The PDK used here is ASAP7 with modified .lib files: the timing, capacitance and power values were changed, while the .lef, .gds and wire RC files are unchanged. All results below are for the modified .lib, and differ from what the original PDK gives.

<file path="src/rtl/apb4_reg_slave.sv">
// APB4 completer holding a bank of 32-bit registers with byte strobes,
// configurable wait states, read-only protection and error signalling.
module apb4_reg_slave #(
  parameter int unsigned          NUM_REGS    = 16,
  parameter logic [31:0]          BASE_ADDR   = 32'h0000_0000,
  parameter int unsigned          WAIT_STATES = 0,
  parameter logic [NUM_REGS-1:0]  RO_MASK     = '0,
  parameter logic [31:0]          RESET_VAL   = 32'h0
) (
  input  logic                     HCLK,
  input  logic                     HRESET,
  input  logic [31:0]              PADDR,
  input  logic [31:0]              PWDATA,
  input  logic                     PWRITE,
  input  logic                     PSEL,
  input  logic                     PENABLE,
  input  logic [3:0]               PSTRB,
  output logic [31:0]              PRDATA,
  output logic                     PREADY,
  output logic                     PSLVERROR,
  output logic [32*NUM_REGS-1:0]   reg_out,
  output logic [7:0]               err_cnt
);

  localparam int          IDXW  = $clog2(NUM_REGS);
  localparam logic [32:0] LIMIT = {1'b0, BASE_ADDR} + (33'(NUM_REGS) << 2);

  typedef enum logic {IDLE, ACCESS} state_e;

  state_e      state_q, state_d;
  logic [3:0]  cnt_q, cnt_d;
  logic [31:0] addr_q, wdata_q;
  logic        write_q;
  logic [3:0]  strb_q;
  logic        latch;
  logic [31:0] regs_q [NUM_REGS];
  logic [31:0] regs_d [NUM_REGS];
  logic [7:0]  errCnt_q, errCnt_d;

  logic [IDXW-1:0] idx;
  logic            addrErr, roHit, accErr, done;
  logic [31:0]     rdSel;

  // The base is 4-byte aligned, so the word index needs only the low address bits.
  assign idx     = addr_q[IDXW+1:2] - BASE_ADDR[IDXW+1:2];
  assign addrErr = (addr_q < BASE_ADDR) || ({1'b0, addr_q} >= LIMIT) || (addr_q[1:0] != 2'b00);

  always_comb begin
    roHit = 1'b0;
    rdSel = '0;
    for (int i = 0; i < NUM_REGS; i++) begin
      if (idx == IDXW'(i)) begin
        roHit = RO_MASK[i];
        rdSel = regs_q[i];
      end
    end
  end

  assign accErr    = addrErr || (write_q && roHit);
  assign PREADY    = (state_q == ACCESS) && (cnt_q == 4'd0);
  assign done      = PREADY && PSEL;
  assign PSLVERROR = PREADY && accErr;
  assign PRDATA    = (PREADY && !write_q && !accErr) ? rdSel : 32'h0;
  assign err_cnt   = errCnt_q;

  always_comb begin
    state_d = state_q;
    cnt_d   = cnt_q;
    latch   = 1'b0;
    unique case (state_q)
      IDLE: begin
        if (PSEL && !PENABLE) begin
          state_d = ACCESS;
          cnt_d   = 4'(WAIT_STATES);
          latch   = 1'b1;
        end
      end
      ACCESS: begin
        // Deselecting mid-transfer abandons it without any side effect.
        if (!PSEL)                state_d = IDLE;
        else if (cnt_q != 4'd0)   cnt_d   = cnt_q - 4'd1;
        else                      state_d = IDLE;
      end
      default: state_d = IDLE;
    endcase
  end

  always_comb begin
    regs_d   = regs_q;
    errCnt_d = errCnt_q;
    if (done && accErr && (errCnt_q != 8'hFF)) errCnt_d = errCnt_q + 8'd1;
    for (int i = 0; i < NUM_REGS; i++) begin
      if (done && write_q && !accErr && (idx == IDXW'(i))) begin
        for (int b = 0; b < 4; b++) begin
          if (strb_q[b]) regs_d[i][8*b +: 8] = wdata_q[8*b +: 8];
        end
      end
    end
  end

  always_ff @(posedge HCLK or posedge HRESET) begin
    if (HRESET) begin
      state_q  <= IDLE;
      cnt_q    <= '0;
      addr_q   <= '0;
      wdata_q  <= '0;
      write_q  <= 1'b0;
      strb_q   <= '0;
      errCnt_q <= '0;
      for (int i = 0; i < NUM_REGS; i++) regs_q[i] <= RESET_VAL;
    end else begin
      state_q  <= state_d;
      cnt_q    <= cnt_d;
      errCnt_q <= errCnt_d;
      regs_q   <= regs_d;
      if (latch) begin
        addr_q  <= PADDR;
        wdata_q <= PWDATA;
        write_q <= PWRITE;
        strb_q  <= PSTRB;
      end
    end
  end

  for (genvar g = 0; g < NUM_REGS; g++) begin : g_out
    assign reg_out[32*g +: 32] = regs_q[g];
  end

endmodule

</file>
<file path="config.mk">
export PLATFORM = asap7
export DESIGN_NAME = apb4_reg_slave
export DESIGN_NICKNAME = d
export VERILOG_FILES = /design/src/rtl/apb4_reg_slave.sv
export SDC_FILE = /design/constraint.sdc
export NUM_CORES = 1
export LEC_CHECK = 0
export ABC_AREA = 1
export BC_NLDM_LIB_FILES = /design/modified/asap7sc7p5t_AO_RVT_FF_nldm_211120.lib /design/modified/asap7sc7p5t_INVBUF_RVT_FF_nldm_220122.lib /design/modified/asap7sc7p5t_OA_RVT_FF_nldm_211120.lib /design/modified/asap7sc7p5t_SIMPLE_RVT_FF_nldm_211120.lib /design/modified/asap7sc7p5t_SEQ_RVT_FF_nldm_220123.lib
export BUFFER_PORTS_ARGS = -buffer_cell BUFx2_ASAP7_75t_R
export CELL_PAD_IN_SITES_DETAIL_PLACEMENT = 0
export CELL_PAD_IN_SITES_GLOBAL_PLACEMENT = 1
export CORE_MARGIN = 1
export CORE_UTILIZATION = 28
export CORNER = BC
export CTS_CLUSTER_SIZE = 28
export DETAILED_ROUTE_END_ITERATION = 7
export PLACE_DENSITY = 0.59
export SLEW_MARGIN = 20
export SYNTH_ARGS = -nofsm -noshare
export SYNTH_HDL_FRONTEND = slang
export SYNTH_SLANG_ARGS = --single-unit
</file>
<file path="constraint.sdc">
# times in ps, capacitances in fF
create_clock -name HCLK -period 830 [get_ports HCLK]
set_clock_uncertainty 5 [all_clocks]
set_input_delay 83 -clock HCLK [delete_from_list [all_inputs] [get_ports HCLK]]
set_output_delay 83 -clock HCLK [all_outputs]
set_load 1 [all_outputs]
</file>
<file path="asap7_excerpts/config.mk">
# From asap7/config.mk (excerpt)
# The design's config.mk overrides what is set with ?=.
export DONT_USE_CELLS          = *x1p*_ASAP7* *xp*_ASAP7*
export DONT_USE_CELLS          += SDF* ICG*
export IO_PLACER_H             ?= M4
export IO_PLACER_V             ?= M5
export MIN_ROUTING_LAYER       ?= M2
export MIN_CLK_ROUTING_LAYER   ?= M4
export MAX_ROUTING_LAYER       ?= M7
</file>
<file path="asap7_excerpts/tech.lef">
# From asap7/lef/asap7_tech_1x_201209.lef (excerpt)
LAYER M2
  TYPE ROUTING ;
  DIRECTION HORIZONTAL ;
  WIDTH 0.018 ;
  PITCH 0.045 0.036 ;
END M2
LAYER M3
  TYPE ROUTING ;
  DIRECTION VERTICAL ;
  PITCH 0.036 ;
  WIDTH 0.018 ;
END M3
LAYER M4
  TYPE ROUTING ;
  DIRECTION HORIZONTAL ;
  PITCH 0.048 ;
  WIDTH 0.024 ;
END M4
LAYER M5
  TYPE ROUTING ;
  DIRECTION VERTICAL ;
  PITCH 0.048 ;
  WIDTH 0.024 ;
END M5
LAYER M6
  TYPE ROUTING ;
  DIRECTION HORIZONTAL ;
  PITCH 0.064 ;
  WIDTH 0.032 ;
END M6
LAYER M7
  TYPE ROUTING ;
  DIRECTION VERTICAL ;
  PITCH 0.064 ;
  WIDTH 0.032 ;
  TYPE ROUTING ;
  DIRECTION VERTICAL ;
END M7
# From asap7/lef/asap7sc7p5t_28_R_1x_220121a.lef (excerpt)
SITE asap7sc7p5t
  CLASS CORE ;
  SIZE 0.054 BY 0.270 ;
END asap7sc7p5t
</file>
<file path="asap7_excerpts/setRC.tcl">
# From asap7/setRC.tcl (excerpt)
# kohm/um and fF/um, for estimates until the routed wires are extracted.
set_layer_rc -layer M2 -resistance 4.62311E-02 -capacitance 1.84542E-01
set_layer_rc -layer M3 -resistance 3.63251E-02 -capacitance 1.53955E-01
set_layer_rc -layer M4 -resistance 2.03083E-02 -capacitance 1.89434E-01
set_layer_rc -layer M5 -resistance 1.93005E-02 -capacitance 1.71593E-01
set_layer_rc -layer M6 -resistance 1.18619E-02 -capacitance 1.76146E-01
set_layer_rc -layer M7 -resistance 1.25311E-02 -capacitance 1.47030E-01
set_wire_rc -signal -resistance 3.23151E-02 -capacitance 1.73323E-01
set_wire_rc -clock -resistance 5.13971E-02 -capacitance 1.44549E-01
</file>
<file path="asap7_excerpts/modified/cells.lib">
/* Modified .lib (not the original ASAP7 values) */
/* An excerpt, not the whole library; the values are the modified ones that the flow read. Cells:
   for some kinds of gate, the type with the most total area after synthesis of run 1. Some cells of
   the worst setup path after synthesis of run 1 are included. Delay tables are given for some arcs
   of that path, cut to the rows and columns near its slews and loads. Of an arc's conditions, only
   those that set its delay on the path are kept. Further tables are examples, with their first few
   index points only. Units and nominal conditions, the same in each file, are given once. Other
   cells, attributes and tables are omitted. */
/* /design/modified/asap7sc7p5t_AO_RVT_FF_nldm_211120.lib (modified) */
library (asap7sc7p5t_AO_RVT_FF_nldm_211120) {
  delay_model : table_lookup;
  capacitive_load_unit (1,ff);
  leakage_power_unit : "1pW";
  time_unit : "1ps";
  voltage_unit : "1V";
  nom_voltage : 0.77;
  lu_table_template (delay_template_7x7_x1) {
    variable_1 : input_net_transition;
    variable_2 : total_output_net_capacitance;
  }
  cell (AO21x1_ASAP7_75t_R) {
    area : 0.08748;
    leakage_power () {
      value : 79.5546;
    }
    pin (Y) {
      direction : output;
      function : "(A1 * A2) + (B)";
      max_capacitance : 46.08;
      timing () {
        related_pin : "A1";
        timing_sense : positive_unate;
        timing_type : combinational;
        cell_rise (delay_template_7x7_x1) {
          index_1 ("5, 10, 20");
          index_2 ("0.72, 1.44");
          values ( \
            "11.5672, 13.7011", \
            "12.3908, 14.5282", \
            "13.7545, 15.9309" \
          );
        }
      }
    }
    pin (A1) {
      direction : input;
      capacitance : 0.76261;
      rise_capacitance : 0.76261;
      fall_capacitance : 0.752264;
    }
    pin (A2) {
      direction : input;
      capacitance : 0.780033;
      rise_capacitance : 0.780033;
      fall_capacitance : 0.779821;
    }
    pin (B) {
      direction : input;
      capacitance : 0.780389;
      rise_capacitance : 0.770986;
      fall_capacitance : 0.780389;
    }
  }
}
/* /design/modified/asap7sc7p5t_INVBUF_RVT_FF_nldm_220122.lib (modified) */
library (asap7sc7p5t_INVBUF_RVT_FF_nldm_211120) {
  lu_table_template (delay_template_7x7_x1) {
    variable_1 : input_net_transition;
    variable_2 : total_output_net_capacitance;
  }
  power_lut_template (power_template_7x7_x1) {
    variable_1 : input_transition_time;
    variable_2 : total_output_net_capacitance;
  }
  cell (BUFx2_ASAP7_75t_R) {
    area : 0.0729;
    leakage_power () {
      value : 74.8016;
    }
    pin (Y) {
      direction : output;
      function : "A";
      max_capacitance : 92.16;
    }
    pin (A) {
      direction : input;
      capacitance : 0.605894;
      rise_capacitance : 0.605894;
      fall_capacitance : 0.605541;
    }
  }
  cell (BUFx3_ASAP7_75t_R) {
    area : 0.08748;
    pin (Y) {
      direction : output;
      function : "A";
      max_capacitance : 92.16;
      timing () {
        related_pin : "A";
        timing_sense : positive_unate;
        timing_type : combinational;
        cell_rise (delay_template_7x7_x1) {
          index_1 ("10, 20");
          index_2 ("5.76, 11.52, 23.04");
          values ( \
            "16.6045, 21.5932, 31.2602", \
            "19.1707, 24.119, 33.7891" \
          );
        }
      }
    }
    pin (A) {
      direction : input;
      capacitance : 0.728189;
      rise_capacitance : 0.728034;
      fall_capacitance : 0.728189;
    }
  }
  cell (INVx1_ASAP7_75t_R) {
    area : 0.04374;
    leakage_power () {
      value : 30.9854;
    }
    pin (Y) {
      direction : output;
      function : "!A";
      max_capacitance : 46.08;
      internal_power () {
        related_pin : "A";
        rise_power (power_template_7x7_x1) {
          index_1 ("5, 10, 20");
          index_2 ("0.72, 1.44");
          values ( \
            "0.226365, 0.233135", \
            "0.217951, 0.222025", \
            "0.22089, 0.222482" \
          );
        }
      }
    }
    pin (A) {
      direction : input;
      capacitance : 0.622182;
      rise_capacitance : 0.622147;
      fall_capacitance : 0.622182;
    }
  }
  cell (INVx2_ASAP7_75t_R) {
    area : 0.05832;
    pin (Y) {
      direction : output;
      function : "!A";
      max_capacitance : 92.16;
      timing () {
        related_pin : "A";
        timing_sense : negative_unate;
        timing_type : combinational;
        cell_rise (delay_template_7x7_x1) {
          index_1 ("20, 40");
          index_2 ("2.88, 5.76");
          values ( \
            "7.99666, 11.2456", \
            "10.6153, 15.0237" \
          );
        }
      }
    }
    pin (A) {
      direction : input;
      capacitance : 1.20161;
      rise_capacitance : 1.20074;
      fall_capacitance : 1.20161;
    }
  }
}
/* /design/modified/asap7sc7p5t_OA_RVT_FF_nldm_211120.lib (modified) */
library (asap7sc7p5t_OA_RVT_FF_nldm_211120) {
  lu_table_template (delay_template_7x7_x1) {
    variable_1 : input_net_transition;
    variable_2 : total_output_net_capacitance;
  }
  cell (OA21x2_ASAP7_75t_R) {
    area : 0.10206;
    leakage_power () {
      value : 87.6108;
    }
    pin (Y) {
      direction : output;
      function : "(A1 * B) + (A2 * B)";
      max_capacitance : 92.16;
      timing () {
        related_pin : "B";
        timing_sense : positive_unate;
        timing_type : combinational;
        when : "(A1 * !A2)";
        cell_rise (delay_template_7x7_x1) {
          index_1 ("10, 20, 40");
          index_2 ("1.44, 2.88");
          values ( \
            "15.4248, 17.7192", \
            "17.0384, 19.3296", \
            "19.5417, 21.8926" \
          );
        }
      }
    }
    pin (A1) {
      direction : input;
      capacitance : 0.723478;
      rise_capacitance : 0.71384;
      fall_capacitance : 0.723478;
    }
    pin (A2) {
      direction : input;
      capacitance : 0.758733;
      rise_capacitance : 0.758733;
      fall_capacitance : 0.758653;
    }
    pin (B) {
      direction : input;
      capacitance : 0.744496;
      rise_capacitance : 0.744496;
      fall_capacitance : 0.736225;
    }
  }
}
/* /design/modified/asap7sc7p5t_SIMPLE_RVT_FF_nldm_211120.lib (modified) */
library (asap7sc7p5t_SIMPLE_RVT_FF_nldm_250407) {
  lu_table_template (delay_template_7x7) {
    variable_1 : input_net_transition;
    variable_2 : total_output_net_capacitance;
  }
  power_lut_template (power_template_7x7) {
    variable_1 : input_transition_time;
    variable_2 : total_output_net_capacitance;
  }
  cell (AND3x1_ASAP7_75t_R) {
    area : 0.08748;
    cell_leakage_power : 43.2031;
    leakage_power () {
      value : 43.2031;
    }
    pin (Y) {
      direction : output;
      function : "(A * B * C)";
      max_capacitance : 46.08;
      timing () {
        related_pin : "A";
        timing_sense : positive_unate;
        timing_type : combinational;
        cell_rise (delay_template_7x7) {
          index_1 ("5, 10, 20");
          index_2 ("0.72, 1.44");
          values ( \
            "10.743, 12.4891", \
            "11.5995, 13.3358", \
            "13.2972, 15.0426" \
          );
        }
      }
    }
    pin (A) {
      direction : input;
      capacitance : 0.810119;
      rise_capacitance : 0.809003;
      fall_capacitance : 0.810119;
    }
    pin (B) {
      direction : input;
      capacitance : 0.759434;
      rise_capacitance : 0.759434;
      fall_capacitance : 0.745582;
    }
    pin (C) {
      direction : input;
      capacitance : 0.800317;
      rise_capacitance : 0.800317;
      fall_capacitance : 0.785513;
    }
  }
  cell (NAND2x1_ASAP7_75t_R) {
    area : 0.08748;
    cell_leakage_power : 33.5905;
    leakage_power () {
      value : 33.5905;
    }
    pin (Y) {
      direction : output;
      function : "(!A) + (!B)";
      max_capacitance : 46.08;
      timing () {
        related_pin : "B";
        timing_sense : negative_unate;
        timing_type : combinational;
        cell_rise (delay_template_7x7) {
          index_1 ("5, 10");
          index_2 ("0.72, 1.44");
          values ( \
            "6.72798, 8.97706", \
            "8.42818, 10.7097" \
          );
        }
      }
    }
    pin (A) {
      direction : input;
      capacitance : 1.18688;
      rise_capacitance : 1.18688;
      fall_capacitance : 1.14984;
    }
    pin (B) {
      direction : input;
      capacitance : 1.1886;
      rise_capacitance : 1.18683;
      fall_capacitance : 1.1886;
    }
  }
  cell (NOR2x1_ASAP7_75t_R) {
    area : 0.08748;
    cell_leakage_power : 37.6158;
    leakage_power () {
      value : 37.6158;
    }
    pin (Y) {
      direction : output;
      function : "(!A * !B)";
      max_capacitance : 46.08;
      timing () {
        related_pin : "A";
        timing_sense : negative_unate;
        timing_type : combinational;
        cell_rise (delay_template_7x7) {
          index_1 ("5, 10, 20");
          index_2 ("0.72, 1.44, 2.88");
          values ( \
            "4.05001, 5.1776, 7.38302", \
            "4.77748, 5.94106, 8.15752", \
            "5.7147, 7.10201, 9.56484" \
          );
        }
      }
      internal_power () {
        related_pin : "B";
        rise_power (power_template_7x7) {
          index_1 ("5, 10");
          index_2 ("0.72, 1.44");
          values ( \
            "0.821716, 0.840705", \
            "0.800602, 0.816351" \
          );
        }
      }
    }
    pin (A) {
      direction : input;
      capacitance : 0.980496;
      rise_capacitance : 0.947475;
      fall_capacitance : 0.980496;
    }
    pin (B) {
      direction : input;
      capacitance : 0.993771;
      rise_capacitance : 0.993771;
      fall_capacitance : 0.992007;
    }
  }
  cell (TIEHIx1_ASAP7_75t_R) {
    area : 0.04374;
    cell_leakage_power : 0.432423;
    leakage_power () {
      value : 0.432423;
    }
    pin (H) {
      direction : output;
      function : "1";
    }
  }
  cell (XOR2x2_ASAP7_75t_R) {
    area : 0.16038;
    cell_leakage_power : 130.908;
    leakage_power () {
      value : 130.908;
    }
    pin (Y) {
      direction : output;
      function : "(A * !B) + (!A * B)";
      max_capacitance : 92.16;
      timing () {
        related_pin : "A";
        timing_sense : non_unate;
        timing_type : combinational;
        cell_rise (delay_template_7x7) {
          index_1 ("5, 10");
          index_2 ("1.44, 2.88");
          values ( \
            "21.8279, 24.2709", \
            "23.2145, 25.6613" \
          );
        }
      }
    }
    pin (A) {
      direction : input;
      capacitance : 0.985868;
      rise_capacitance : 0.909532;
      fall_capacitance : 0.985868;
    }
    pin (B) {
      direction : input;
      capacitance : 1.07092;
      rise_capacitance : 1.07092;
      fall_capacitance : 1.06445;
    }
  }
}
/* /design/modified/asap7sc7p5t_SEQ_RVT_FF_nldm_220123.lib (modified) */
library (asap7sc7p5t_SEQ_RVT_FF_nldm_220123) {
  lu_table_template (delay_template_7x7) {
    variable_1 : input_net_transition;
    variable_2 : total_output_net_capacitance;
  }
  power_lut_template (passive_power_template_7x1) {
    variable_1 : input_transition_time;
  }
  cell (DFFASRHQNx1_ASAP7_75t_R) {
    area : 0.37908;
    leakage_power () {
      value : 114.403;
    }
    pin (QN) {
      direction : output;
      function : "IQN";
      max_capacitance : 46.08;
      timing () {
        related_pin : "CLK";
        timing_sense : non_unate;
        timing_type : rising_edge;
        cell_fall (delay_template_7x7) {
          index_1 ("5, 10");
          index_2 ("5.76, 11.52, 23.04");
          values ( \
            "40.6007, 51.7865, 71.754", \
            "41.7059, 52.8913, 72.8417" \
          );
        }
      }
    }
    pin (CLK) {
      direction : input;
      capacitance : 0.49812;
      rise_capacitance : 0.49812;
      fall_capacitance : 0.497928;
      internal_power () {
        when : "(!D * !RESETN * !SETN * !QN)";
        rise_power (passive_power_template_7x1) {
          index_1 ("5, 10, 20");
          values ( \
            "0.438195, 0.431855, 0.425713" \
          );
        }
      }
    }
    pin (D) {
      direction : input;
      capacitance : 0.617195;
      rise_capacitance : 0.617195;
      fall_capacitance : 0.614306;
    }
    pin (RESETN) {
      direction : input;
      capacitance : 0.79488;
      rise_capacitance : 0.79488;
      fall_capacitance : 0.7923;
    }
    pin (SETN) {
      direction : input;
      capacitance : 1.15282;
      rise_capacitance : 1.15049;
      fall_capacitance : 1.15282;
    }
    ff (IQN,IQNN) {
      clear : "!SETN";
      clocked_on : "CLK";
      next_state : "!D";
      preset : "!RESETN";
    }
  }
}
</file>
(results with the modified .lib)
### Word-level counts from Yosys, hierarchy flattened

Index checks and enable logic that the tools add are counted.

* add/sub/neg operators: 2
* magnitude comparators: 1
* equal/unequal tests: 19
* mux-type cells: 26
* bitwise operators: 1
* reduce and logical (&&, ||, !) cells: 99

Operator list (count)
* $mux 32: 17
* $reduce_and 2->1: 64
* $eq 4x4->1 const B: 8
* $ge 32x7->1 const B: 1
* $logic_and 1x1->1: 26
* $eq 4x3->1 const B: 4
* $mux 4: 3
* $add 8x1->8 const B: 1
* $eq 4x2->1 const B: 2
* $logic_not 4->1: 2
* $ne 8x8->1 const B: 1
* $pmux 4 s2: 1
* $eq 4x1->1 const B: 1
* $mux 1: 4
* $ne 2x2->1 const B: 2
* $reduce_bool 4->1: 1
* $sub 4x1->4 const B: 1
* $logic_not 1->1: 3
* $reduce_and 3->1: 1
* $ne 2x1->1 const B: 1
* $pmux 1 s2: 1
* $reduce_bool 2->1: 1
* $logic_or 1x1->1: 1
* $not 1->1: 1

* flip-flop bits (word level): 594
* bits of input ports: 73
* output and inout port bits: 554
* logic and storage cells: 219

### Longest topological paths before layout

Gate-level depths: netlist of run 1.

* depth after elaboration: 18
* depth in mapped cells: 18
* mapped depth without buffers: 16

### Worst setup path after synthesis of run 1

OpenSTA, ideal clock, no wires.

* kind: flip-flop to output port
* start point: register addr_q[3]
* end point: output PRDATA[10]
* arrival: 155.7 ps
* required time: 742.0 ps
* slack: 586.3 ps
* stages on the path, launching flop included: 12
* path buffers: 3
* cells stage by stage: DFFASRHQNx1 INVx2 NOR2x2 BUFx6f NAND2x1 BUFx3 BUFx3 OA21x2 INVx1 NOR2x1 NOR2x1 NOR2x1

* word-level cells in the longest chain between the ends: 18
* elaborated cells between the ends (all ways): 37
* classes of those cells: order compare: 1; eq/ne: 15; mux: 17; reduce/logical: 4

RTL lines
* start, declared: RTL line 32 `logic [31:0] addr_q, wdata_q;`
* start signal, assigned: RTL line 105 `addr_q <= '0;`
* start signal, assigned: RTL line 117 `addr_q <= PADDR;`
* $logic_not 4->1: RTL line 52 `if (idx == IDXW'(i)) begin`
* $mux 32 (16 in a row): RTL line 52
* $mux 32 (*): RTL line 63 `assign PRDATA = (PREADY && !write_q && !accErr) ? rdSel : 32'h0;`
* end, declared: RTL line 18 `output logic [31:0] PRDATA,`

Mark *: on every way between the ends. The rest lies on a longest branch, timed or not.

### Final worst setup path of run 1

* start point: register addr_q[4]
* end point: output PRDATA[29]

The elaborated chain is that of the path after synthesis.

### The excerpt's cells in the synthesized netlist of run 1

Cells by type
* DFFASRHQNx1: count 594, area of all instances 225.174 sq um
* NOR2x1: count 1421, area of all instances 124.309 sq um
* INVx1: count 865, area of all instances 37.835 sq um
* OA21x2: count 193, area of all instances 19.698 sq um
* AND3x1: count 209, area of all instances 18.283 sq um
* BUFx2: count 192, area of all instances 13.997 sq um
* AO21x1: count 70, area of all instances 6.124 sq um
* BUFx3: count 26, area of all instances 2.274 sq um
* XOR2x2: count 6, area of all instances 0.962 sq um
* NAND2x1: count 8, area of all instances 0.700 sq um
* INVx2: count 9, area of all instances 0.525 sq um
* TIEHIx1: count 1, area of all instances 0.044 sq um
* other types (17): count 901, area of all instances 143.351 sq um
* total: count 4495, area of all instances 593.275 sq um

### Cell delays on the worst setup path before layout of run 1

OpenSTA, ideal clock, no wires.

* kind: flip-flop to output port
* clock arrival at the launching flip-flop: 0.0 ps

Arcs
* DFFASRHQNx1: timing arc CLK to QN, transitions rise to fall, slew at the input 0.0 ps, output load 6.08 fF, cell delay 40.1 ps, output arrival 40.1 ps
* INVx2: timing arc A to Y, transitions fall to rise, slew at the input 30.2 ps, output load 4.01 fF, cell delay 10.8 ps, output arrival 51.0 ps
* NOR2x2: timing arc B to Y, transitions rise to fall, slew at the input 13.4 ps, output load 4.47 fF, cell delay 7.1 ps, output arrival 58.1 ps
* BUFx6f: timing arc A to Y, transitions fall to fall, slew at the input 12.1 ps, output load 7.98 fF, cell delay 15.7 ps, output arrival 73.8 ps
* NAND2x1: timing arc B to Y, transitions fall to rise, slew at the input 9.6 ps, output load 1.33 fF, cell delay 10.3 ps, output arrival 84.0 ps
* BUFx3: timing arc A to Y, transitions rise to rise, slew at the input 16.4 ps, output load 7.79 fF, cell delay 20.0 ps, output arrival 104.0 ps
* BUFx3: timing arc A to Y, transitions rise to rise, slew at the input 17.6 ps, output load 7.44 fF, cell delay 20.0 ps, output arrival 124.0 ps
* OA21x2: timing arc B to Y, transitions rise to rise, slew at the input 17.0 ps, output load 0.62 fF, cell delay 15.3 ps, output arrival 139.3 ps
* INVx1: timing arc A to Y, transitions rise to fall, slew at the input 6.0 ps, output load 0.98 fF, cell delay 4.0 ps, output arrival 143.2 ps
* NOR2x1: timing arc A to Y, transitions fall to rise, slew at the input 4.8 ps, output load 0.99 fF, cell delay 4.4 ps, output arrival 147.7 ps
* NOR2x1: timing arc B to Y, transitions rise to fall, slew at the input 5.8 ps, output load 0.99 fF, cell delay 3.9 ps, output arrival 151.6 ps
* NOR2x1: timing arc B to Y, transitions fall to rise, slew at the input 5.5 ps, output load 1.00 fF, cell delay 4.1 ps, output arrival 155.7 ps

* arrival: 155.7 ps
* required time: 742.0 ps
* slack: 586.3 ps

(results with the modified .lib)
==> metrics.md, run 1 <==
| Metric | Value |
|---|---|
| Synthesized area per cell | ~0.13 sq um |
| First-pass GRT wire length | around 26 mm |
| Total Routing Usage GR | 0.09627 |
| Cell repeated most along the worst path | NOR2x1 |
| Share of cells above drive strength 1 | 0.1868 |
| Crit-path cells | INVx2 > NOR2x2 > INVx3 > BUFx16f > BUFx6f > NOR3x1 > NOR2x1 > INVx1 > NOR2x1 > INVx1 > NOR2x1 > NOR2x1 > NOR3x1 > NOR2x1 > NOR3x1 > NOR2x1 > NOR2x1 > NOR2x1 > BUFx2 |
| Worst-Skew Late Latency | between 70 and 80 ps |
| CTS tree | built |
| DR vias | 41,187 |
| Mapped Area | 593.3 sq um |
| Max rail drop VDD | 2.466 mV |
| Cts bufs inserted | 37 |
| Final setup TNS | 0 ps |
| Drt pass-1 iters | 4 |
| M2 WL | 7.413 mm |
| Overall routed net length | between 15 and 20 mm |
| # clock sinks | around 590 |
| Startpoint Class | flop |
| M3 Wirelength | about 9.4 mm |
| #FFs+latches synth | 594 |
| Critical path class | reg2out |
| Post-synthesis sequential area ratio | 0.3795 |
| GRT overflow | 0 |
| Die Height | 48.03 um |
| Worst-margin pin slew | 254.9 ps |
| Effective utilization at floorplan | 0.2813 |
| Library cells used by synthesis | 29 |
| Cells after Synth | 4,495 |
| Hold-fix buffers, CTS | 0 |
| CP Capture Type | primary output |
| Critical path data required time | 742 ps |
| Area of the multi-input gates | 301.0 sq um |
| CP max stage delay | just over 40 ps |
| Power Density | 4880 nW/um^2 |
| Nets | approximately 5,600 |
| Reg clk slew, reported paths | 17 ps |
| Detail Route Antenna Nets | 0 |
| Clk buf depth | 3 |
| Routed len/inst | 3.193 um |
| CP Data Arrival Time | 419 ps |
| Final non-filler cell total | between 5,000 and 6,000 |
| Die width | about 48 um |
| Fmax | 1973 MHz |
| Placed cell count | 5,908 |
| Avg Vias per Cell | 6.883 |
| Final setup fails | 0 |
| MaxCap Viol Count | 0 |
| R2R cell count | 9 |
| PostCTS Resize Cnt | 0 |
| H-Tree Level Count | 2 |
| Total core area | 2109 sq um |
| Synth area leaders | DFFASRHQNx1 (38%), NOR2x1 (21%), NOR3x1 (20%) |
| M4 wire length | 1.772 mm |
| PortBufs | 626 |
| Area Growth Syn to Fin | 14.18% |
| CTS root buffer | BUFx16f |
| DP HPWL | about 14 mm |
| FILL cells | 10,182 |
| Placement row count | 170 |
| Largest net degree at the start of global routing | about 120 |
| Die area | 2307 sq um |
| First DRT Iteration DRCs | 528 |
| Relative slew slack | 0.2035 |
| Hold path cells | 2 |
| Share of the synthesized area in the top cell type | 0.3795 |
| RSZ-0062 raised after global routing | false |
| Hold WC Path Type | in2reg |
| Vias in the first global route | 36,277 |
| Cell accounting for the most synthesized area | DFFASRHQNx1 |
| Register area | 225.2 sq um |
| Setup bufs post-CTS | 0 |
| Fin crit share | 0.6107 |
| Final hold viol count | 0 |
| DRC | 0 |
| Slew Limit Fails | 0 |
| Tmin final | roughly 500 ps |
| Leakage | 247.8 nW |
| Synth warn | 1 |
| Placer congestion estimate | roughly 0.56 |
| Antenna cells | 0 |
| Critical-path top delay cell | DFFASRHQNx1 |
| Status | completed |
| Io pins | 627 |
| Maximum fanout along the worst path | 64 |
## sequential cells by signal, summed over array words and instances (netlist names)
name / cells
cnt_q: 4
state_q: 1
wdata_q: 32
err_cnt: 8
reg_out: 512
write_q: 1
strb_q: 4
addr_q: 32
## through the flow
| stage | setup slack (ps) | power [mW] | hold WS [ps] | util | cell area (sq um) |
|---|---|---|---|---|---|
| floorplan | 332.0 | 1.843 | 26.52 | - | 619.2 |
| global placement | 417.8 | 1.939 | 26.40 | 0.3099 | 653.7 |
| detailed placement | 416.0 | 1.939 | 26.36 | 0.3101 | 654.0 |
| CTS | 330.5 | 3.311 | 7.048 | 0.3198 | 674.5 |
| global route | 309.5 | 3.400 | 13.43 | 0.3211 | 677.4 |
| finish | 323.1 | 3.306 | 19.59 | 0.3211 | 677.4 |
## critical path: cells and delay by family, from the launching register on
family,cells,cell delay (ps)
buf+inv,7,112
flops,1,41
simple gates,12,80
## cells by family after synthesis
group                     after synthesis  share of synthesized area
and+or+nand+nor                      2468                     0.4604
buffers and inverters                1156                     0.1132
DFF                                   594                     0.3795
AOI/OAI and AO/OA                     268                    0.04456
xor gates and xnor gates                8                   0.002187
other                                   1                 0.00007373
## power breakdown
part           internal, mW  switching (mW)  total (mW)  leakage (nW)
clock                 0.935           0.440        1.37          17.2
sequential            0.892          0.0546       0.946          36.0
combinational         0.313           0.672       0.985           195
## cells in the final DEF, fill, tap and decap left out, types with 6 or more instances in the layout
cell type    netlist  layout
DFFASRHQNx1      594     594
AND2x2            14      14
INVx1            865     864
BUFx2            192     636
OA21x2           193     193
BUFx24             0      34
TIEHIx1            1     594
INVx2              9       9
AND3x1           209     208
NOR2x2            54      54
INVx5             10      10
XOR2x2             6       6
INVx3              4       7
BUFx16f            0      15
AND4x1            22      22
BUFx6f            12      11
AO21x1            70      70
BUFx3             26      22
NAND2x1            8       6
NOR3x1           737     737
NOR2x1          1421    1421
## Yosys cell counts (all sizes together)
library cell / n
BUF: 266
OA22: 1
OA21: 193
NOR2: 1475
INV: 890
AND2: 14
AO21: 70
TIEHI: 1
AOI21: 3
XNOR2: 1
NOR3: 737
DFFASRHQN: 594
XOR2: 7
AND4: 23
AND3: 211
NAND2: 8
OA211: 1
## cell type report
class	count	share of cell area
Tap cell	426	0.01834
Clock inverter	9	0.002174
Sequential cell	594	0.3324
Tie cell	594	0.03836
Inverter	890	0.05893
Multi-Input combinational cell	2744	0.4444
Clock buffer	58	0.02807
Timing Repair Buffer	669	0.07732
## layer usage
layer / up-vias / share of wire / track usage
M1: 15092 / - / -
M2: 23718 / 0.39 / 0.2193
M3: 1981 / 0.49 / 0.1992
M4: 396 / 0.093 / 0.03258
M5: 0 / 0.029 / 0.01799
M6: 0 / 0 / 0
M7: - / 0 / 0
## path summary, 6_finish.rpt
kind	start	end	slack (ps)
max reg2reg	addr_q[2]$_DFFE_PP0P_	reg_out[29]$_DFFE_PP0P_	439
max	addr_q[4]$_DFFE_PP0P_	PRDATA[29]	323
max in group asynchronous	HRESET	reg_out[152]$_DFFE_PP0P_	610
min	PADDR[21]	addr_q[21]$_DFFE_PP0P_	20
min in group asynchronous	HRESET	reg_out[386]$_DFFE_PP0P_	32
min reg2reg	reg_out[400]$_DFFE_PP0P_	reg_out[400]$_DFFE_PP0P_	27
Note: power is estimated with default switching activity, not from simulation.
==> run 2, diff against run 1 <==
Settings changed: ABC_AREA 1 to 0.
Clock period 830 ps to 442 ps, I/O delays scaled along.
(results with the modified .lib)
==> run 2 against run 1 <==
Non-clock buffer count up 250. Critical path depth shrank 11. Hold slack got worse by 14 ps. Synthesized cell count fell by 26%. Synthesized area decreased by 18%. Sequential share of layout area rose by 5.2 points. Critical path type unchanged. Critical endpoint is now PRDATA[25]. Largest cell class is now sequential cells.
==> metrics.md, run 2 <==
| Metric | Value |
|---|---|
| Relative slew slack | 0.3382 (was 0.2035) |
| M3 Wirelength | 8.409 mm (was 9.370 mm) |
| Overall routed net length | 19.13 mm (was 19.11 mm) |
| Max reg flops | 512 (unchanged) |
| CTS tree | built (unchanged) |
| Power Density | 11,400 nW/um^2 (was 4880 nW/um^2) |
| Vias in the first global route | 33,385 (was 36,277) |
| Simple-gate area share of the yosys netlist | 0.1666 (was 0.4604) |
| Reg clk slew, reported paths | 14 ps (was 17 ps) |
| Most frequent cells in the layout | BUFx2 (839), DFFASRHQNx1 (594), TIEHIx1 (594) (was NOR2x1 (1,421), INVx1 (864), NOR3x1 (737)) |
| Area Growth Syn to Fin | 19.88% (was 14.18%) |
| Most frequently used flop master after synthesis | DFFASRHQNx1 (unchanged) |
| DP HPWL | 14.69 mm (was 14.14 mm) |
| Post-synthesis compound-gate area fraction | 0.2691 (was 0.04456) |
| Xor/xnor share of the synthesized area | 0.001643 (was 0.002187) |
| Io pins | 627 (unchanged) |
| Library cells used by synthesis | 43 (was 29) |
| FF-to-FF Start | addr_q[4]$_DFFE_PP0P_ (was addr_q[2]$_DFFE_PP0P_) |
| Cts bufs inserted | 36 (was 37) |
| MaxCap Viol Count | 0 (unchanged) |
| CP Capture Type | primary output (unchanged) |
| Die width | 43.75 um (was 48.03 um) |
| Top delay family on crit path | buffers and inverters (unchanged) |
| Drt pass-1 iters | 6 (was 4) |
| Tmin final | 421.2 ps |
| Placer congestion estimate | 0.6194 (was 0.5574) |
| Commonest non-fill, non-tap cell in the layout | BUFx2 (was NOR2x1) |
| Switching portion of total power | 0.3070 (was 0.3527) |
| Synthesized area per cell | 0.1459 sq um (was 0.1320 sq um) |
| Final setup TNS | 0 ps (unchanged) |
| Max rail drop VDD | 3.973 mV (was 2.466 mV) |
| RSZ-0062 raised after global routing | false (unchanged) |
| Placement row count | 154 (was 170) |
| Worst-margin pin slew | 211.8 ps (was 254.9 ps) |
| Status | completed (unchanged) |
| Die Height | 43.75 um (was 48.03 um) |
| Share of the synthesized area in the top cell type | 0.4614 (was 0.3795) |
| PortBufs | 626 (unchanged) |
| Fin crit share | 0.9529 |
| Critical path class | reg2out (unchanged) |
| First DRT Iteration DRCs | 974 (was 528) |
| Startpoint Class | flop (unchanged) |
| Total core area | 1733 sq um (was 2109 sq um) |
| Mapped Area | 488.1 sq um (was 593.3 sq um) |
| Effective utilization at floorplan | 0.2816 (was 0.2813) |
| Psw | 2.048 mW (was 1.166 mW) |
| GRT overflow | 0 (unchanged) |
| CTS root buffer | BUFx8 (was BUFx16f) |
| Hold Startpoint | PWDATA[19] (was PADDR[21]) |
| Clock share of power | 0.299 (was 0.416) |
| Nets | 4,650 (was 5,603) |
| Placed cell count | 4,717 (was 5,908) |
| Crit-path cells | INVx2 > AND4x2 > BUFx6f > BUFx3 > AOI22x1 > AND4x1 > AOI211x1 > BUFx2 (was INVx2 > NOR2x2 > INVx3 > BUFx16f > BUFx6f > NOR3x1 > NOR2x1 > INVx1 > NOR2x1 > INVx1 > NOR2x1 > NOR2x1 > NOR3x1 > NOR2x1 > NOR3x1 > NOR2x1 > NOR2x1 > NOR2x1 > BUFx2) |
| Die area | 1914 sq um (was 2307 sq um) |
| Leakage | 298.7 nW (was 247.8 nW) |
| Synth warn | 1 (unchanged) |
| FF-to-FF setup slack | 123 ps (was 439 ps) |
| Final non-filler cell total | 4,988 (was 5,984) |
| CP max stage delay | 52 ps (was 41 ps) |
| #FFs+latches synth | 594 (unchanged) |
| Fmax | between 2000 and 2500 MHz |
| Top post-synthesis cells by count | DFFASRHQNx1 (594), INVx1 (537), AOI21x1 (532) (was NOR2x1 (1,421), INVx1 (865), NOR3x1 (737)) |
| Antenna cells | 0 (unchanged) |
| Async SR Flop Fraction | 1.000 (unchanged) |
| Final setup fails | 0 (unchanged) |
| Critical-path top delay cell | DFFASRHQNx1 (unchanged) |
| CP Data Arrival Time | 372 ps (was 419 ps) |
| Comb pwr share | 0.296 (was 0.298) |
| Post-synthesis sequential area ratio | 0.4614 (was 0.3795) |
| Crit path launch | addr_q[5]$_DFFE_PP0P_ (was addr_q[4]$_DFFE_PP0P_) |
| Maximum fanout along the worst path | 35 (was 64) |
| Cell accounting for the most synthesized area | DFFASRHQNx1 (unchanged) |
| Worst-Skew Late Latency | 75 ps (was 72 ps) |
| First-pass GRT wire length | 25.76 mm (was 26.39 mm) |
| Total Routing Usage GR | 0.1148 (was 0.09627) |
| DRC | 0 (unchanged) |
| Final hold viol count | 0 (unchanged) |
| M2 WL | 7.911 mm (was 7.413 mm) |
| Largest net degree at the start of global routing | 86 (was 117) |
| Critical path buffers and inverters | 4 (was 7) |
| # clock sinks | 594 (unchanged) |
| Top-count cell post-synth | DFFASRHQNx1 (was NOR2x1) |
| Share of cells above drive strength 1 | 0.2910 (was 0.1868) |
| Clk buf depth | 3 (unchanged) |
| H-Tree Level Count | 2 (unchanged) |
| Detail Route Antenna Nets | 0 (unchanged) |
| Pint | 4.622 mW (was 2.139 mW) |
| Critical path data required time | 393 ps (was 742 ps) |
| DR vias | 40,805 (was 41,187) |
| M4 wire length | 2.344 mm (was 1.772 mm) |
| Slew Limit Fails | 0 (unchanged) |
| Cells after Synth | 3,346 (was 4,495) |
| Routed len/inst | 3.836 um (was 3.193 um) |
| Sequential power share | 0.404 (was 0.286) |
| Avg Vias per Cell | 8.181 (was 6.883) |
| Hold WC Path Type | in2reg (unchanged) |
| Adder-cell area share of the yosys netlist | 0 (unchanged) |
| Final core occ | 0.3376 (was 0.3211) |
| Largest family of logic cells by synthesized area | compound AO/OA/AOI/OAI gates (was simple AND/OR/NAND/NOR gates) |
| Synth area leaders | DFFASRHQNx1 (46%), AOI21x1 (13%), AND3x1 (9.4%) (was DFFASRHQNx1 (38%), NOR2x1 (21%), NOR3x1 (20%)) |
[run 2: changes by cell type after synthesis, moves of 86 or more]
| cell | before | now |
|---|---|---|
| OR3x1 | 0 | 86 |
| NOR3x1 | 737 | 0 |
| NAND2x1 | 8 | 106 |
| NOR2x1 | 1421 | 18 |
| OA21x2 | 193 | 94 |
| INVx1 | 865 | 537 |
| AOI21x1 | 3 | 532 |
| AND3x1 | 209 | 523 |
[run 2: tightest hold or removal path: cells and delay by family]
kind	cells	cell delay [ps]
buffers and inverters	3	33
AOI/OAI and AO/OA	1	14
[run 2: metrics by stage]
| stage | instance area, sq um | hold WS [ps] | worst slack [ps] | power, mW |
|---|---|---|---|---|
| floorplan | 514.0 | 24.00 | 121.8 | 4.408 |
| global placement | 554.6 | 24.69 | 99.73 | 4.582 |
| detailed placement | 554.6 | 24.93 | 102.6 | 4.584 |
| CTS | 584.7 | 0.1161 | 19.00 | 6.652 |
| global route | 585.1 | 2.055 | 10.76 | 6.800 |
| finish | 585.1 | 5.702 | 20.84 | 6.670 |
[run 2: power by group through the flow]
stage | Clock (mW) | Combinational, mW | Sequential, mW
2_1_floorplan | 0 | 1.84 | 2.56
3_3_place_gp | 0 | 1.84 | 2.74
3_5_place_dp | 0 | 1.84 | 2.74
4_1_cts | 2.01 | 1.95 | 2.69
5_1_grt | 2.07 | 2.03 | 2.70
6_report | 2.00 | 1.98 | 2.70
[run 2: logic make-up (layout without fill, tap and decap cells)]
family / count (synthesis) / count (layout)
AO/OA/AOI/OAI: 1015 / 1015
AND/OR/NAND/NOR: 874 / 874
buffers and inverters: 857 / 1520
flip-flops: 594 / 594
XOR/XNOR: 5 / 5
other: 1 / 594
[run 2: worst paths after layout]
| kind | endpoint | cells past startpoint |
|---|---|---|
| worst max-delay path | PRDATA[25] | 8 |
| worst min-delay path | wdata_q[19]$_DFFE_PP0P_ | 4 |
| worst max register to register | reg_out[503]$_DFFE_PP0P_ | 6 |
| worst min register to register | reg_out[326]$_DFFE_PP0P_ | 1 |
| max in group asynchronous | reg_out[443]$_DFFE_PP0P_ | 6 |
| min in group asynchronous | reg_out[139]$_DFFE_PP0P_ | 5 |
[run 2: cell type report]
type                       count  area (sq um)
clock buffer                  52         13.53
clock inverter                11         1.545
fill                        8546          1148
inverter                     538         23.65
multi-input combinational   1894         214.3
sequential                   594         225.2
tap                          386         11.26
tie                          594         25.98
timing repair buffer         919         69.65
[run 2: routing by layer]
layer / vias up / share of wire / global-route usage
M1: 13288 / - / -
M2: 24041 / 0.41 / 0.2893
M3: 3016 / 0.44 / 0.2093
M4: 460 / 0.12 / 0.05165
M5: 0 / 0.024 / 0.01719
M6: 0 / 0 / 0
M7: - / 0 / 0
[run 2: timing repair]
item                                   in CTS  in global routing
resized for setup                           0                  1
endpoints found under the hold margin      99                  0
setup buffers                               0                  0
setup endpoints to repair                   0                  3
hold buffers                              207                  0
==> run 3, diff against run 2 <==
==> constraint.sdc (replaced) <==
# times in ps, capacitances in fF
create_clock -name HCLK -period 442 [get_ports HCLK]
set_clock_uncertainty 5 [all_clocks]
set_input_delay 132.6 -clock HCLK [delete_from_list [all_inputs] [get_ports HCLK]]
set_output_delay 132.6 -clock HCLK [all_outputs]
set_load 1 [all_outputs]
(results with the modified .lib)
==> run 3 against run 2 <==
Combinational power is essentially flat. Total power fell by 1.4%. Count of clock-buffer cells in the layout down 2. Highest routed layer is now M6. Critical path depth shrank 2. Register-to-register slack better by 30 ps. Largest cell class unchanged. Maximum frequency down 4.2%.
==> metrics.md, run 3 (synthesized netlist as in run 2, its figures left out) <==
| Metric | Value |
|---|---|
| Slew Limit Fails | 0 (unchanged) |
| Detail Route Antenna Nets | 0 (unchanged) |
| Worst-Skew Late Latency | 73 ps (was 75 ps) |
| Fin crit share | 0.9947 (was 0.9529) |
| Final setup fails | 0 (unchanged) |
| Hold WC Path Type | reg2reg (was in2reg) |
| FF-to-FF Start | addr_q[4]$_DFFE_PP0P_ (unchanged) |
| Final non-filler cell total | 4,834 (was 4,988) |
| Die area | 1914 sq um (unchanged) |
| Area Growth Syn to Fin | 18.14% (was 19.88%) |
| Tmin final | 439.7 ps (was 421.2 ps) |
| Final setup TNS | 0 ps (unchanged) |
| Critical path data required time | 304 ps (was 393 ps) |
| Status | completed (unchanged) |
| Die width | 43.75 um (unchanged) |
| M3 Wirelength | 8.476 mm (was 8.409 mm) |
| Startpoint Class | flop (unchanged) |
| FILL cells | 8,592 (was 8,546) |
| Io pins | 627 (unchanged) |
| Top sig layer | M6 (was M5) |
| Total power | 6.579 mW (was 6.670 mW) |
| Fmax | 2274 MHz (was 2374 MHz) |
| Vias in the first global route | 32,557 (was 33,385) |
| Placed cell count | 4,748 (was 4,717) |
| Drt pass-1 iters | 4 (was 6) |
| Avg Vias per Cell | 8.329 (was 8.181) |
| Antenna cells | 0 (unchanged) |
| Final hold slack | 24.87 ps (was 5.702 ps) |
| Reg clk slew, reported paths | 14 ps (about the same) |
| Nets | 4,501 (was 4,650) |
| Final hold viol count | 0 (unchanged) |
| Leakage | 297.6 nW (was 298.7 nW) |
| Commonest non-fill, non-tap cell in the layout | BUFx2 (unchanged) |
| DR vias | 40,264 (was 40,805) |
| First DRT Iteration DRCs | 1,112 (was 974) |
| R2R cell count | 6 (unchanged) |
| CP Capture Type | primary output (unchanged) |
| Clk buf depth | 3 (unchanged) |
| GRT overflow | 0 (unchanged) |
| Placement row count | 154 (unchanged) |
| Cts bufs inserted | 35 (was 36) |
| Die Height | 43.75 um (unchanged) |
| Worst-margin pin slew | 180.9 ps (was 211.8 ps) |
| Placer congestion estimate | 0.6153 (was 0.6194) |
| MaxCap Viol Count | 0 (unchanged) |
| Max reg flops | 512 (unchanged) |
| Power Density | 11,410 nW/um^2 (was 11,400 nW/um^2) |
| FF-to-FF setup slack | 153 ps (was 123 ps) |
| Register area | 225.2 sq um (unchanged) |
| Maximum fanout along the worst path | 61 (was 35) |
| RSZ-0062 raised after global routing | false (unchanged) |
| Hold-fix buffers, CTS | 0 (was 207) |
| Max rail drop VDD | 4.023 mV (was 3.973 mV) |
| PortBufs | 626 (unchanged) |
| Total Routing Usage GR | 0.1165 (was 0.1148) |
| Largest net degree at the start of global routing | 77 (was 86) |
| Overall routed net length | 19.46 mm (was 19.13 mm) |
| M2 WL | 8.188 mm (was 7.911 mm) |
| H-Tree Level Count | 2 (unchanged) |
| DRC | 0 (unchanged) |
| Most frequent cells in the layout | BUFx2 (630), DFFASRHQNx1 (594), TIEHIx1 (594) (was BUFx2 (839), DFFASRHQNx1 (594), TIEHIx1 (594)) |
| M4 wire length | 2.296 mm (was 2.344 mm) |
| Crit path to | PRDATA[5] (was PRDATA[25]) |
| CTS tree | built (unchanged) |
| First-pass GRT wire length | 25.92 mm (was 25.76 mm) |
| CP Data Arrival Time | 302 ps (was 372 ps) |
| # clock sinks | 594 (unchanged) |
| Crit path launch | addr_q[2]$_DFFE_PP0P_ (was addr_q[5]$_DFFE_PP0P_) |
| Critical path class | reg2out (unchanged) |
| Area of the multi-input gates | 214.9 sq um (was 214.3 sq um) |
| RR Endpoint | reg_out[91]$_DFFE_PP0P_ (was reg_out[503]$_DFFE_PP0P_) |
| Relative slew slack | 0.4347 (was 0.3382) |
| CTS root buffer | BUFx8 (unchanged) |
| Effective utilization at floorplan | 0.2816 (unchanged) |
| Total core area | 1733 sq um (unchanged) |
| Routed len/inst | 4.026 um (was 3.836 um) |
| Share of cells above drive strength 1 | 0.2678 (was 0.2910) |
| DP HPWL | 15.21 mm (was 14.69 mm) |
[run 3: cell count changes in the layout (fill, tap and decap cells not counted), sizes merged]
cell     change
AND4         +1
INV          -2
CKINVDC      -2
BUF        -151
[run 3: timing repair]
action | in CTS | in global routing
pin swaps | 10 | 14
setup buffers | 19 | 9
resized for setup | 40 | 31
setup endpoints to repair | 32 | 32
gates cloned | 1 | 0
[run 3: power breakdown]
group | leakage [nW] | switching (mW) | internal [mW] | total, mW
sequential | 46.0 | 0.262 | 2.42 | 2.68
clock | 11.8 | 0.772 | 1.17 | 1.94
combinational | 240 | 0.978 | 0.979 | 1.96
total | 298 | 2.01 | 4.57 | 6.58
[run 3: per-stage QoR]
step / instance area (sq um) / util / setup WS [ps]
after floorplan: 514.0 / - / 33.44
after global placement: 558.1 / 0.3220 / 61.82
after detailed placement: 558.1 / 0.3220 / 58.66
after CTS: 575.0 / 0.3317 / 0.006217
after global routing: 576.6 / 0.3327 / 0.1821
final: 576.6 / 0.3327 / 2.332
[run 3: layer usage]
metal	up-vias	global-route usage
M1	12987	-
M3	3072	0.2105
M7	-	0
M6	0	0
M2	23745	0.3009
M5	3	0.01694
M4	457	0.04723
[run 3: layout make-up]
| cell class | instances | share of cell area |
|---|---|---|
| sequential | 594 | 0.3905 |
| multi-input combinational | 1895 | 0.3726 |
| timing repair buffer | 770 | 0.1070 |
| tie | 594 | 0.04506 |
| inverter | 538 | 0.04109 |
| clock buffer | 50 | 0.02306 |
| tap | 386 | 0.01952 |
| clock inverter | 7 | 0.001163 |
[run 3: how the worst min path moves through the flow]
| stage | startpoint | to | slack (ps) | cells past startpoint |
|---|---|---|---|---|
| final | reg_out[100]$_DFFE_PP0P_ | reg_out[100]$_DFFE_PP0P_ | 25 | 1 |
| after global routing | reg_out[378]$_DFFE_PP0P_ | reg_out[378]$_DFFE_PP0P_ | 25 | 1 |
| after CTS | reg_out[378]$_DFFE_PP0P_ | reg_out[378]$_DFFE_PP0P_ | 25 | 1 |
| after detailed placement | reg_out[378]$_DFFE_PP0P_ | reg_out[378]$_DFFE_PP0P_ | 25 | 1 |
| after global placement | reg_out[263]$_DFFE_PP0P_ | reg_out[263]$_DFFE_PP0P_ | 25 | 1 |
| after floorplan | reg_out[103]$_DFFE_PP0P_ | reg_out[103]$_DFFE_PP0P_ | 24 | 1 |
[run 3: critical path: stages (launching register included)]
cell	delay (ps)
DFFASRHQNx1	46
BUFx12f	21
AO211x2	43
AO221x1	23
AND4x1	17
AOI211x1	14
BUFx2	16
